[src/rtl/nv_nvdla_sdp_hls_sync_alu.sv]
// nv_nvdla_sdp_hls_sync_alu
//   Two-stage pipelined ALU on the joined operand pair from the SDP sync stage.
//   Stage 1 sign-extends A to OUT_WIDTH. It also shifts B left and saturates it.
//   Stage 2 forms MAX, MIN, saturating SUM, EQL, or bypass A.
//   Both stages use valid/ready handshakes and pass backpressure through.
// Ports:
//   nvdla_core_clk / nvdla_core_rst : clock, async active-high reset
//   chn_in_pvld / chn_in_prdy       : operand pair handshake
//   alu_data_a / alu_data_b         : signed operands (DATA_WIDTH)
//   cfg_alu_bypass/algo/shift       : per-beat config, sampled with the operands
//   chn_out_pvld / chn_out_prdy     : result handshake
//   alu_data_out                    : signed result (DATA_WIDTH+1)
module nv_nvdla_sdp_hls_sync_alu #(
    parameter int DATA_WIDTH = 32
) (
    input  logic                  nvdla_core_clk,
    input  logic                  nvdla_core_rst,
    input  logic                  chn_in_pvld,
    output logic                  chn_in_prdy,
    input  logic [DATA_WIDTH-1:0] alu_data_a,
    input  logic [DATA_WIDTH-1:0] alu_data_b,
    input  logic                  cfg_alu_bypass,
    input  logic [1:0]            cfg_alu_algo,
    input  logic [2:0]            cfg_alu_shift,
    output logic                  chn_out_pvld,
    input  logic                  chn_out_prdy,
    output logic [DATA_WIDTH:0]   alu_data_out
);

    localparam int OW = DATA_WIDTH + 1;
    localparam int BW = DATA_WIDTH + 8;

    localparam logic [OW-1:0] SatPos = {1'b0, {DATA_WIDTH{1'b1}}};
    localparam logic [OW-1:0] SatNeg = {1'b1, {DATA_WIDTH{1'b0}}};

    // Pipe state
    logic                 v1;
    logic                 v2;
    logic signed [OW-1:0] a1;
    logic signed [OW-1:0] b1;
    logic                 bypass1;
    logic [1:0]           algo1;
    logic [OW-1:0]        out_data;

    logic s2_accept;
    logic s1_accept;
    logic in_xfer;

    assign s2_accept    = !v2 || chn_out_prdy;
    assign s1_accept    = !v1 || s2_accept;
    assign chn_in_prdy  = !nvdla_core_rst && s1_accept;
    assign in_xfer      = chn_in_pvld && chn_in_prdy;
    assign chn_out_pvld = v2;
    assign alu_data_out = out_data;

    // Stage 1: operand conditioning
    logic [BW-1:0] b_shift;
    logic [OW-1:0] a_ext;
    logic [OW-1:0] b_sat;

    always_comb begin
        a_ext   = {alu_data_a[DATA_WIDTH-1], alu_data_a};
        b_shift = {{8{alu_data_b[DATA_WIDTH-1]}}, alu_data_b} << cfg_alu_shift;
        // B fits in OUT_WIDTH only when all bits above the result sign bit match it
        if (&b_shift[BW-1:OW-1] || ~|b_shift[BW-1:OW-1]) begin
            b_sat = b_shift[OW-1:0];
        end else begin
            b_sat = b_shift[BW-1] ? SatNeg : SatPos;
        end
    end

    // Stage 2: combine
    logic [OW:0]   sum_full;
    logic [OW-1:0] sum_sat;
    logic [OW-1:0] result;

    always_comb begin
        sum_full = {a1[OW-1], a1} + {b1[OW-1], b1};
        // One extra bit of headroom: overflow shows as the top two bits disagreeing
        if (sum_full[OW] != sum_full[OW-1]) begin
            sum_sat = sum_full[OW] ? SatNeg : SatPos;
        end else begin
            sum_sat = sum_full[OW-1:0];
        end

        result = a1;
        if (!bypass1) begin
            unique case (algo1)
                2'd0:    result = (a1 > b1) ? a1 : b1;
                2'd1:    result = (a1 < b1) ? a1 : b1;
                2'd2:    result = sum_sat;
                default: result = {{DATA_WIDTH{1'b0}}, (a1 == b1)};
            endcase
        end
    end

    always_ff @(posedge nvdla_core_clk or posedge nvdla_core_rst) begin
        if (nvdla_core_rst) begin
            v1       <= 1'b0;
            v2       <= 1'b0;
            a1       <= '0;
            b1       <= '0;
            bypass1  <= 1'b0;
            algo1    <= 2'd0;
            out_data <= '0;
        end else begin
            if (s1_accept) begin
                v1 <= chn_in_pvld;
            end
            if (in_xfer) begin
                a1      <= a_ext;
                b1      <= b_sat;
                bypass1 <= cfg_alu_bypass;
                algo1   <= cfg_alu_algo;
            end
            if (s2_accept) begin
                v2 <= v1;
            end
            // Load only on a real beat so the output stays put between beats
            if (s2_accept && v1) begin
                out_data <= result;
            end
        end
    end

endmodule

[config.mk]
export PLATFORM = asap7
export DESIGN_NAME = nv_nvdla_sdp_hls_sync_alu
export DESIGN_NICKNAME = d
export VERILOG_FILES = /design/src/rtl/nv_nvdla_sdp_hls_sync_alu.sv
export SDC_FILE = /design/constraint.sdc
export NUM_CORES = 1
export LEC_CHECK = 0
export BUFFER_PORTS_ARGS = -buffer_cell BUFx3_ASAP7_75t_R
export CAP_MARGIN = 5
export CORE_MARGIN = 2
export CORE_UTILIZATION = 30
export CORNER = BC
export DETAILED_ROUTE_END_ITERATION = 16
export PLACE_DENSITY = 0.58
export SLEW_MARGIN = 15
export SYNTH_ARGS = -nofsm -noshare
export SYNTH_HDL_FRONTEND = slang
export SYNTH_SLANG_ARGS = --single-unit
[constraint.sdc]
# times in ps, capacitances in fF
create_clock -name nvdla_core_clk -period 475 [get_ports nvdla_core_clk]
set_input_delay 47.5 -clock nvdla_core_clk [delete_from_list [all_inputs] [get_ports nvdla_core_clk]]
set_output_delay 47.5 -clock nvdla_core_clk [all_outputs]
set_load 0.5 [all_outputs]
==> results of run 1 <==
[flip-flops by register name (all words and copies together), names as in the netlist]
register and count:
b1 33, alu_data_out 33, a1 32, algo1 2
chn_out_pvld 1, bypass1 1, v1 1
[where the power goes]
| part | switching, mW | leakage (nW) | internal (mW) |
|---|---|---|---|
| clock | 0.125 | 2.05 | 0.113 |
| combinational | 0.548 | 79.0 | 0.695 |
| sequential | 0.136 | 12.4 | 0.400 |
| total | 0.810 | 93.5 | 1.21 |
[worst reg2reg max path: stages (launching register included)]
cell and delay (ps):
DFFASRHQNx1 63, INVx1 22, FAx1 25, MAJx2 25, MAJx2 23, OA211x2 29, OA211x2 31, OA33x2 33
AO21x1 17, OA31x2 41, OA21x2 61, NOR2x1 8, OA31x2 26
[cell type report]
type / instances / area, µm² / area share
tap: 162 / 4.72 / 0.0290
clock buffer: 12 / 1.95 / 0.0120
tie: 103 / 4.51 / 0.0277
timing repair buffer: 122 / 10.8 / 0.0662
clock inverter: 4 / 0.656 / 0.00403
inverter: 94 / 4.13 / 0.0253
sequential: 103 / 39.0 / 0.240
multi-input combinational: 860 / 97.1 / 0.596
[synth_stat cells (all sizes together), types with 7 or more instances]
| library cell | n | area (µm²) |
|---|---|---|
| OR3 | 48 | 4.20 |
| OR4 | 21 | 2.14 |
| AOI22 | 19 | 2.77 |
| OA222 | 20 | 3.50 |
| XOR2 | 22 | 3.53 |
| AO22 | 7 | 0.919 |
| NOR2 | 21 | 1.84 |
| OA31 | 7 | 1.53 |
| DFFASRHQN | 103 | 39.0 |
| NAND2 | 59 | 5.22 |
| OAI21 | 52 | 6.07 |
| INV | 94 | 4.11 |
| OR2 | 76 | 6.65 |
| AND4 | 9 | 0.919 |
| AO21 | 101 | 8.84 |
| OA21 | 99 | 10.1 |
| AOI21 | 23 | 2.68 |
| XNOR2 | 53 | 8.50 |
| AND2 | 71 | 6.21 |
| BUF | 112 | 8.66 |
| AND3 | 14 | 1.22 |
| OA22 | 15 | 2.19 |
| OA211 | 54 | 6.30 |
| MAJ | 25 | 3.28 |
| OA221 | 15 | 3.50 |
[kinds of logic (layout without fill, tap and decap cells)]
kind of cell | count (synthesis) | count (layout) | synth area share
compound gates | 434 | 434 | 0.351
buf+inv | 206 | 232 | 0.0858
flops | 103 | 103 | 0.262
other cells | 1 | 103 | 0.000294
fa+ha+maj | 26 | 26 | 0.0234
xor+xnor | 75 | 75 | 0.0808
simple gates | 325 | 325 | 0.196
[path summary, 6_finish.rpt]
check / depth (start not counted) / slack (ps) / to / startpoint
min reg2reg: 1 / 39 / alu_data_out[19] / alu_data_out[19]
min in group asynchronous: 2 / 37 / algo1[1] / nvdla_core_rst
min: 2 / 14 / a1[10] / alu_data_a[10]
max in group asynchronous: 3 / 347 / b1[2] / nvdla_core_rst
max: 12 / 57 / alu_data_out[0] / b1[1]
max reg2reg: 12 / 57 / alu_data_out[0] / b1[1]
[per-stage QoR]
step           setup WS (ps)  instances  power, mW   util  hold WS (ps)
2_1_floorplan            126       1272       1.62      -          37.2
3_3_place_gp            63.8       1444       1.78  0.330          38.7
3_5_place_dp            59.4       1444       1.78  0.330          38.8
4_1_cts                 69.5       1460       2.02  0.336          11.5
5_1_grt                 51.4       1460       2.09  0.336          12.2
6_report                56.7       1460       2.02  0.336          14.3
[per-layer routing]
| metal | GRT usage | vias to the layer above | part of all wire |
|---|---|---|---|
| M7 | 0 | - | 0 |
| M6 | 0 | 0 | 0 |
| M5 | 0.0154 | 2 | 0.026 |
| M4 | 0.0160 | 73 | 0.075 |
| M3 | 0.119 | 564 | 0.45 |
| M2 | 0.166 | 6378 | 0.45 |
| M1 | - | 4262 | - |
==> metrics.md, run 1 <==
| Metric | Value |
|---|---|
| Grt total ovfl | `0` |
| Die H | `~26 µm` |
| WL final | `3800 µm` |
| Distinct cells, synth | `41` |
| Setup TNS | `0 ps` |
| Slew @ Worst Pin | `255 ps` |
| Worst endpoint data arrival time | `448 ps` |
| M4 routed wirelength | `287 µm` |
| Drt first pass iters | `6` |
| Commonest non-fill, non-tap cell in the layout | `BUFx3` |
| Die span in x | `approximately 26 µm` |
| Ports | `about 110` |
| Status | `complete, no violations` |
| Max-Cap Viols | `0` |
| Top Family by Delay on Critical Path | `compound AO/OA/AOI/OAI gates` |
| Latest clock arrival within the worst-skew pair | `~46 ps` |
| CP Cell Sequence | `INVx1, FAx1, MAJx2, MAJx2, OA211x2, OA211x2, OA33x2, AO21x1, OA31x2, OA21x2, NOR2x1, OA31x2` |
| Slew margin rel. | `0.203` |
| Initial Util | `0.307` |
| DR iter-0 viols | `between 200 and 300` |
| Maximum vdd drop | `2.81 mV` |
| Ys flop type | `DFFASRHQNx1` |
| Routed length per instance | `2.60 µm` |
| Hold Crit Class | `in -> reg` |
| Max incr delay on CP | `around 63 ps` |
| CP Class | `reg -> reg` |
| DRC | `0` |
| CP max-delay cell | `DFFASRHQNx1` |
| Cells after Synth | `between 1000 and 1500` |
| Filler cells | `around 2400` |
| Clk slew on worst S/H paths | `18 ps` |
| # rows | `81` |
| CP Data Required Time | `~500 ps` |
| Fraction of layout cells with a size suffix above 1 | `0.468` |
| Synthesized area per cell | `around 0.13 µm²` |
| Largest net degree at the start of global routing | `63` |
| Slew Limit Fails | `0` |
| Final #Nets | `around 1400` |
| Worst-path maximum fanout | `32` |
| Seq cells post-synth | `103` |
| DRT M2 WL | `~1700 µm` |
| CTS tree | `done` |
| Synth warn | `1` |
| Kind of end point of the critical path | `flip-flop` |
| Final setup vio count | `0` |
| Post-cts resize count | `0` |
| Ant. Diodes | `0` |
| Final HPWL DP | `2990 µm` |
| Final cycle utilization of the critical path | `0.881` |
| Worst-case clock buffer depth | `2` |
| Commonest non-fill, non-tap cells in the layout | `BUFx3 (120), DFFASRHQNx1 (103), TIEHIx1 (103), AO21x1 (101), OA21x2 (99)` |
| Total number of vias | `approximately 11000` |
| H-tree levels | `3` |
| Fmax | `2390 MHz` |
| Number of buffers created by CTS | `9` |
| Core footprint | `485 µm²` |
| PwrDens | `roughly 12000 nW/µm²` |
| P_leak | `93.5 nW` |
| Post-synthesis cell area | `149 µm²` |
| M3 Wirelength | `about 1700 µm` |
| Layout area overhead | `9.40%` |
| Period minus WS final | `418 ps` |
| Final hold violations | `0` |
| Worst Skew | `5.06 ps` |
| Root buffer selected by CTS | `BUFx8` |
| Post-CTS Hold Buffers | `0` |
| Vias in the first global route | `about 10000` |
| CP Buf/Inv Count | `1` |
| CP startpoint kind | `flip-flop` |
| GRT Resource Usage Total | `0.0646` |
| Antenna Nets Post-Route | `0` |
| PortBufs | `108` |
| Die area | `~690 µm²` |
| Post-CTS Setup Inserts | `0` |
| Post-synthesis sequential area ratio | `0.262` |
| GPL Wtd Cong | `~0.6` |
| Num Clock Sinks | `between 100 and 150` |
| First-pass GRT wire length | `between 5000 and 6000 µm` |
| Placed cell areas | `roughly 160 µm²` |
| Via density | `around 7.7` |
| Async SR Flop Fraction | `1.00` |
| Final Cell Area | `roughly 160 µm²` |
| Unrepaired setup endpoints after global routing | `no` |
Note: power is estimated with default switching activity, not from simulation.
==> run 2: changes to the inputs <==
--- a/config.mk
+++ b/config.mk
@@ -11,7 +11,8 @@
 export CORE_UTILIZATION = 30
 export CORNER = BC
 export DETAILED_ROUTE_END_ITERATION = 16
-export PLACE_DENSITY = 0.58
+export PLACE_DENSITY = 0.6
+export RECOVER_POWER = 100
 export SLEW_MARGIN = 15
 export SYNTH_ARGS = -nofsm -noshare
 export SYNTH_HDL_FRONTEND = slang
==> constraint.sdc (replaced) <==
# times in ps, capacitances in fF
create_clock -name nvdla_core_clk -period 370 [get_ports nvdla_core_clk]
set_input_delay 37 -clock nvdla_core_clk [delete_from_list [all_inputs] [get_ports nvdla_core_clk]]
set_output_delay 37 -clock nvdla_core_clk [all_outputs]
set_load 0.5 [all_outputs]
==> metrics.md, run 2 (same netlist as run 1, synthesis figures left out) <==
| Metric | Value |
|---|---|
| Status | `complete, no violations` |
| Slew Limit Fails | `0 (unchanged)` |
| R2R Setup Slk | `14 ps (-43 ps)` |
| Kind of end point of the critical path | `flip-flop` |
| Inst Count DP | `1501 (+3.9%)` |
| Slew @ Worst Pin | `269 ps (+14.0 ps)` |
| WL final | `3850 µm (+1.2%)` |
| Core footprint | `485 µm² (unchanged)` |
| Root buffer selected by CTS | `BUFx8` |
| Worst Skew | `3.84 ps (-1.22 ps)` |
| H-tree levels | `3 (unchanged)` |
| Worst R2R Start | `b1[26]` |
| Ant. Diodes | `0 (unchanged)` |
| P_leak | `96.9 nW (+3.6%)` |
| Largest net degree at the start of global routing | `45 (-29%)` |
| CP max-delay cell | `DFFASRHQNx1` |
| Final #Nets | `1428 (+4.4%)` |
| Vias in the first global route | `10100 (+0.32%)` |
| Placed cell areas | `166 µm² (+3.3%)` |
| Ports | `109 (unchanged)` |
| Hold Path Cell Cnt | `2 (unchanged)` |
| Slew margin rel. | `0.160 (-0.0437)` |
| Layout area overhead | `12.8%` |
| Period minus WS final | `356 ps (-62.5 ps)` |
| DR iter-0 viols | `220 (-21%)` |
| DRC | `0 (unchanged)` |
| GPL Wtd Cong | `0.576 (-4.7%)` |
| Final setup vio count | `0 (unchanged)` |
| Hold Crit Start | `alu_data_a[29]` |
| Commonest non-fill, non-tap cells in the layout | `BUFx3 (134), DFFASRHQNx1 (103), TIEHIx1 (103), AO21x1 (101), OA21x2 (99)` |
| Crit Reg-Reg Endpoint | `alu_data_out[19]` |
| CP Data Required Time | `400 ps (-105 ps)` |
| GRT Resource Usage Total | `0.0652 (+0.000572)` |
| R2r worst-path depth | `11 (-1)` |
| CP startpoint kind | `flip-flop` |
| Final cycle utilization of the critical path | `0.962 (+0.0810)` |
| CP Buf/Inv Count | `1 (unchanged)` |
| CP Class | `reg -> reg` |
| Worst endpoint data arrival time | `386 ps (-62 ps)` |
| Top Family by Delay on Critical Path | `simple AND/OR/NAND/NOR gates` |
| DRT M2 WL | `1690 µm (-2.0%)` |
| Commonest non-fill, non-tap cell in the layout | `BUFx3` |
| Latest clock arrival within the worst-skew pair | `45 ps (about the same)` |
| CP Cell Sequence | `XNOR2x2, AND4x1, AND3x1, AND4x1, NAND2x1, AND2x2, OA211x2, AO211x2, BUFx2, OA221x2, AOI22x1` |
| First-pass GRT wire length | `5810 µm (+0.19%)` |
| # rows | `81 (unchanged)` |
| Total number of vias | `11500 (+1.5%)` |
| PwrDens | `15700 nW/µm² (+27%)` |
| Drt first pass iters | `4 (-2)` |
| PortBufs | `108 (unchanged)` |
| End of the worst hold path | `a1[29]` |
| Clk slew on worst S/H paths | `16 ps (-2 ps)` |
| Final hold violations | `0 (unchanged)` |
| Die span in x | `26.3 µm (unchanged)` |
| Fraction of layout cells with a size suffix above 1 | `0.489 (+0.0213)` |
| Via density | `7.53 (-2.5%)` |
| CTS tree | `done` |
| Routed length per instance | `2.53 µm (-2.8%)` |
| Hold Crit Class | `in -> reg` |
| Worst-path maximum fanout | `10 (-69%)` |
| Worst-case clock buffer depth | `2 (unchanged)` |
| Final HPWL DP | `3160 µm (+5.6%)` |
| Grt total ovfl | `0 (unchanged)` |
| M4 routed wirelength | `326 µm (+14%)` |
| Post-CTS Setup Inserts | `0 (unchanged)` |
| Post-Layout Cell Count | `1520 (+4.1%)` |
| Die area | `691 µm² (unchanged)` |
| Maximum vdd drop | `3.23 mV (+15%)` |
| Num Clock Sinks | `103 (unchanged)` |
| Fmax | `2810 MHz (+18%)` |
| Final Cell Area | `168 µm² (+3.1%)` |
| M3 Wirelength | `1720 µm (+1.7%)` |
| Max incr delay on CP | `66 ps (+3 ps)` |
| Setup TNS | `0 ps (unchanged)` |
| Number of buffers created by CTS | `9 (unchanged)` |
| Max-Cap Viols | `0 (unchanged)` |
| Initial Util | `0.307 (unchanged)` |
| Unrepaired setup endpoints after global routing | `no` |
| Most frequent CP cell | `AND4x1` |
| Antenna Nets Post-Route | `0 (unchanged)` |
| Die H | `26.3 µm (unchanged)` |
[run 2: through the flow]
stage / hold slack (ps) / power (mW) / setup WS (ps) / utilization
3_5_place_dp: 39.0 / 2.35 / 12.3 / 0.341
4_1_cts: 0.375 / 2.66 / 8.50 / 0.347
5_1_grt: 0.0878 / 2.74 / 6.71 / 0.346
6_report: 4.33 / 2.64 / 14.2 / 0.346
3_3_place_gp: 38.3 / 2.34 / 13.7 / 0.341
2_1_floorplan: 37.2 / 2.08 / 21.4 / -
[run 2: layer usage]
| metal | GRT usage | part of all wire |
|---|---|---|
| M2 | 0.168 | 0.44 |
| M3 | 0.117 | 0.45 |
| M4 | 0.0154 | 0.085 |
| M5 | 0.0193 | 0.029 |
| M6 | 0 | 0 |
| M7 | 0 | 0 |
[run 2: worst max-delay path by stage]
stage	startpoint	to	slack (ps)	cells after the start
floorplan	b1[1]	alu_data_out[27]	21	14
global placement	a1[1]	alu_data_out[31]	14	12
detailed placement	a1[1]	alu_data_out[29]	12	12
CTS	a1[1]	alu_data_out[31]	9	12
global route	a1[1]	alu_data_out[31]	7	12
finish	b1[26]	alu_data_out[19]	14	11
[run 2: where the power goes]
| group | total, mW | internal, mW | switching (mW) |
|---|---|---|---|
| clock | 0.315 | 0.153 | 0.163 |
| combinational | 1.71 | 0.916 | 0.793 |
| sequential | 0.614 | 0.514 | 0.100 |
[run 2: area by class of cell]
type                            instances  area (µm²)
Inverter                               94        4.11
Fill cell                            2400         317
Timing Repair Buffer                  180        15.2
Clock buffer                           11        1.98
Sequential cell                       103        39.0
Tap cell                              162        4.72
Tie cell                              103        4.51
Clock inverter                          5       0.933
Multi-Input combinational cell        862        97.5
[run 2: worst reg2reg max path, stage by stage, from the launching register on]
cell and delay (ps):
DFFASRHQNx1 66, XNOR2x2 29, AND4x1 22, AND3x1 26
AND4x1 30, NAND2x1 12, AND2x2 16, OA211x2 27
AO211x2 32, BUFx2 33, OA221x2 36, AOI22x1 12
[run 2: timing repair]
item | CTS | global route
endpoints found under the setup margin | 0 | 10
hold endpoints to repair | 0 | 1
hold buffers | 0 | 1
resized for setup | 0 | 0
==> run 3: changes to the inputs <==
--- a/config.mk
+++ b/config.mk
@@ -8,12 +8,11 @@
 export BUFFER_PORTS_ARGS = -buffer_cell BUFx3_ASAP7_75t_R
 export CAP_MARGIN = 5
 export CORE_MARGIN = 2
-export CORE_UTILIZATION = 30
+export CORE_UTILIZATION = 50
 export CORNER = BC
 export DETAILED_ROUTE_END_ITERATION = 16
-export PLACE_DENSITY = 0.6
+export PLACE_DENSITY = 0.83
 export RECOVER_POWER = 100
-export SLEW_MARGIN = 15
 export SYNTH_ARGS = -nofsm -noshare
 export SYNTH_HDL_FRONTEND = slang
 export SYNTH_SLANG_ARGS = --single-unit
==> metrics.md, run 3 (same netlist as run 1, synthesis figures left out) <==
| Metric | Value |
|---|---|
| R2r worst-path depth | `12 (+1)` |
| CTS tree | `done` |
| H-tree levels | `3 (unchanged)` |
| CP Data Required Time | `407 ps (+7 ps)` |
| Largest net degree at the start of global routing | `43 (-4.4%)` |
| PwrDens | `15200 nW/µm² (-3.2%)` |
| Fraction of layout cells with a size suffix above 1 | `0.503 (+0.0136)` |
| Maximum vdd drop | `4.55 mV (+41%)` |
| Die area | `452 µm² (-35%)` |
| CP Class | `reg -> reg` |
| PortBufs | `108 (unchanged)` |
| # rows | `63 (-22%)` |
| Layout area overhead | `13.2%` |
| DRC | `0 (unchanged)` |
| R2R Setup Slk | `12 ps (-2 ps)` |
| GRT Resource Usage Total | `0.0923 (+0.0272)` |
| Total number of vias | `11900 (+3.8%)` |
| Antenna Nets Post-Route | `0 (unchanged)` |
| Commonest non-fill, non-tap cells in the layout | `BUFx3 (136), DFFASRHQNx1 (103), TIEHIx1 (103), AO21x1 (101), OA21x2 (99)` |
| Fmax | `2790 MHz (-0.64%)` |
| Kind of end point of the critical path | `flip-flop` |
| Max incr delay on CP | `46 ps (-20 ps)` |
| Max-Cap Viols | `0 (unchanged)` |
| Vias in the first global route | `10400 (+2.5%)` |
| Drt first pass iters | `4 (unchanged)` |
| Via density | `7.81 (+3.7%)` |
| Final cycle utilization of the critical path | `0.968 (+0.00620)` |
| First-pass GRT wire length | `5510 µm (-5.2%)` |
| Final hold violations | `0 (unchanged)` |
| Slew @ Worst Pin | `246 ps (-23.1 ps)` |
| Period minus WS final | `358 ps (+2.30 ps)` |
| CP startpoint kind | `flip-flop` |
| Final #Nets | `1465 (+2.6%)` |
| Die span in x | `21.3 µm (-19%)` |
| CP max-delay cell | `DFFASRHQNx1` |
| Hold Crit Class | `in -> reg` |
| Ant. Diodes | `0 (unchanged)` |
| Worst R2R Start | `a1[1]` |
| Critical Path End | `alu_data_out[31]` |
| Number of buffers created by CTS | `9 (unchanged)` |
| Slew margin rel. | `0.232 (+0.0721)` |
| Commonest non-fill, non-tap cell in the layout | `BUFx3` |
| CP Cell Sequence | `INVx1, FAx1, MAJx2, MAJx2, OA211x2, OA211x2, OA33x2, NAND2x2, XNOR2x2, OR4x1, OA22x2, AOI22x1` |
| Worst-case clock buffer depth | `2 (unchanged)` |
| Die H | `21.3 µm (-19%)` |
| Filler cells | `1500 (-38%)` |
| Worst-path maximum fanout | `12 (+2)` |
| Latest clock arrival within the worst-skew pair | `54 ps (+9 ps)` |
| Core footprint | `292 µm² (-40%)` |
| Unrepaired setup endpoints after global routing | `no` |
| Status | `complete, no violations` |
| Grt total ovfl | `0 (unchanged)` |
| Slew Limit Fails | `0 (unchanged)` |
| P_leak | `97.6 nW (+0.71%)` |
| Worst setup path start | `a1[1]` |
| Final setup vio count | `0 (unchanged)` |
| GPL Wtd Cong | `0.621 (+7.8%)` |
| Post-CTS Setup Inserts | `0 (unchanged)` |
| Crit Reg-Reg Endpoint | `alu_data_out[31]` |
| Initial Util | `0.510 (+0.203)` |
| DR iter-0 viols | `357 (+62%)` |
| Ports | `109 (unchanged)` |
| Clk slew on worst S/H paths | `23 ps (+8 ps)` |
| Root buffer selected by CTS | `BUFx4` |
| Num Clock Sinks | `103 (unchanged)` |
| Post-cts resize count | `0 (unchanged)` |
| WL final | `3560 µm (-7.4%)` |
| Final HPWL DP | `2830 µm (-10%)` |
| Setup TNS | `0 ps (unchanged)` |
| Worst Skew | `5.30 ps (+1.46 ps)` |
| Fin Hold WS | `3.10 ps (-1.24 ps)` |
| Worst endpoint data arrival time | `396 ps (+10 ps)` |
| Routed length per instance | `2.34 µm (-7.5%)` |
run 3: cell type report:
type	count	area [µm²]	share of cell area
tie	103	4.51	0.0267
clock inverter	6	0.846	0.00502
inverter	94	4.11	0.0244
multi-input combinational	862	97.5	0.578
clock buffer	10	0.991	0.00588
sequential	103	39.0	0.232
tap	126	3.67	0.0218
timing repair buffer	217	17.9	0.106
run 3: critical path, delay by kind of cell (launching register included):
family / cells / cell delay, ps
DFF: 1 / 46
AOI/OAI and AO/OA: 5 / 119
and+or+nand+nor: 2 / 47
buffers and inverters: 1 / 18
xor gates and xnor gates: 1 / 39
adders and majority gates: 3 / 70
run 3: report_power, final:
group / leakage (nW) / internal [mW] / switching (mW)
logic: 83.9 / 0.924 / 0.806
clock network: 1.24 / 0.0764 / 0.158
registers: 12.4 / 0.512 / 0.0879
total: 97.6 / 1.51 / 1.05
run 3: worst min-delay path by stage:
stage                           from                to  slack (ps)  depth (start not counted)
floorplan           alu_data_out[14]  alu_data_out[14]          37                          1
global placement    alu_data_out[19]  alu_data_out[19]          39                          1
detailed placement  alu_data_out[28]  alu_data_out[28]          39                          1
CTS                   alu_data_b[31]            b1[32]           1                          2
global route          alu_data_b[31]            b1[32]           1                          2
finish                alu_data_b[31]            b1[32]           3                          2
run 3: timing repair:
item	in CTS	in global routing
hold endpoints to repair	34	0
setup endpoints to repair	0	20
hold buffers	34	0
run 3: per-stage QoR:
stage               cell area (µm²)  setup WS (ps)  std cells   util  power, mW
finish                          169           11.9       1521  0.577       2.56
global route                    169           3.87       1521  0.577       2.65
CTS                             169           3.23       1519  0.579       2.57
detailed placement              165           6.93       1469  0.564       2.33
global placement                165           11.5       1469  0.564       2.32
floorplan                       153           21.4       1272      -       2.08
run 3: per-layer routing:
layer | global-route usage | routed length (µm) | vias to the layer above | part of all wire
M3 | 0.175 | 1660 | 905 | 0.46
M4 | 0.0241 | 495 | 88 | 0.14
M5 | 0.0218 | 91 | 2 | 0.026
M1 | - | - | 4458 | -
M7 | 0 | 0 | - | 0
M6 | 0 | 1 | 0 | 0.00028
M2 | 0.230 | 1320 | 6433 | 0.37
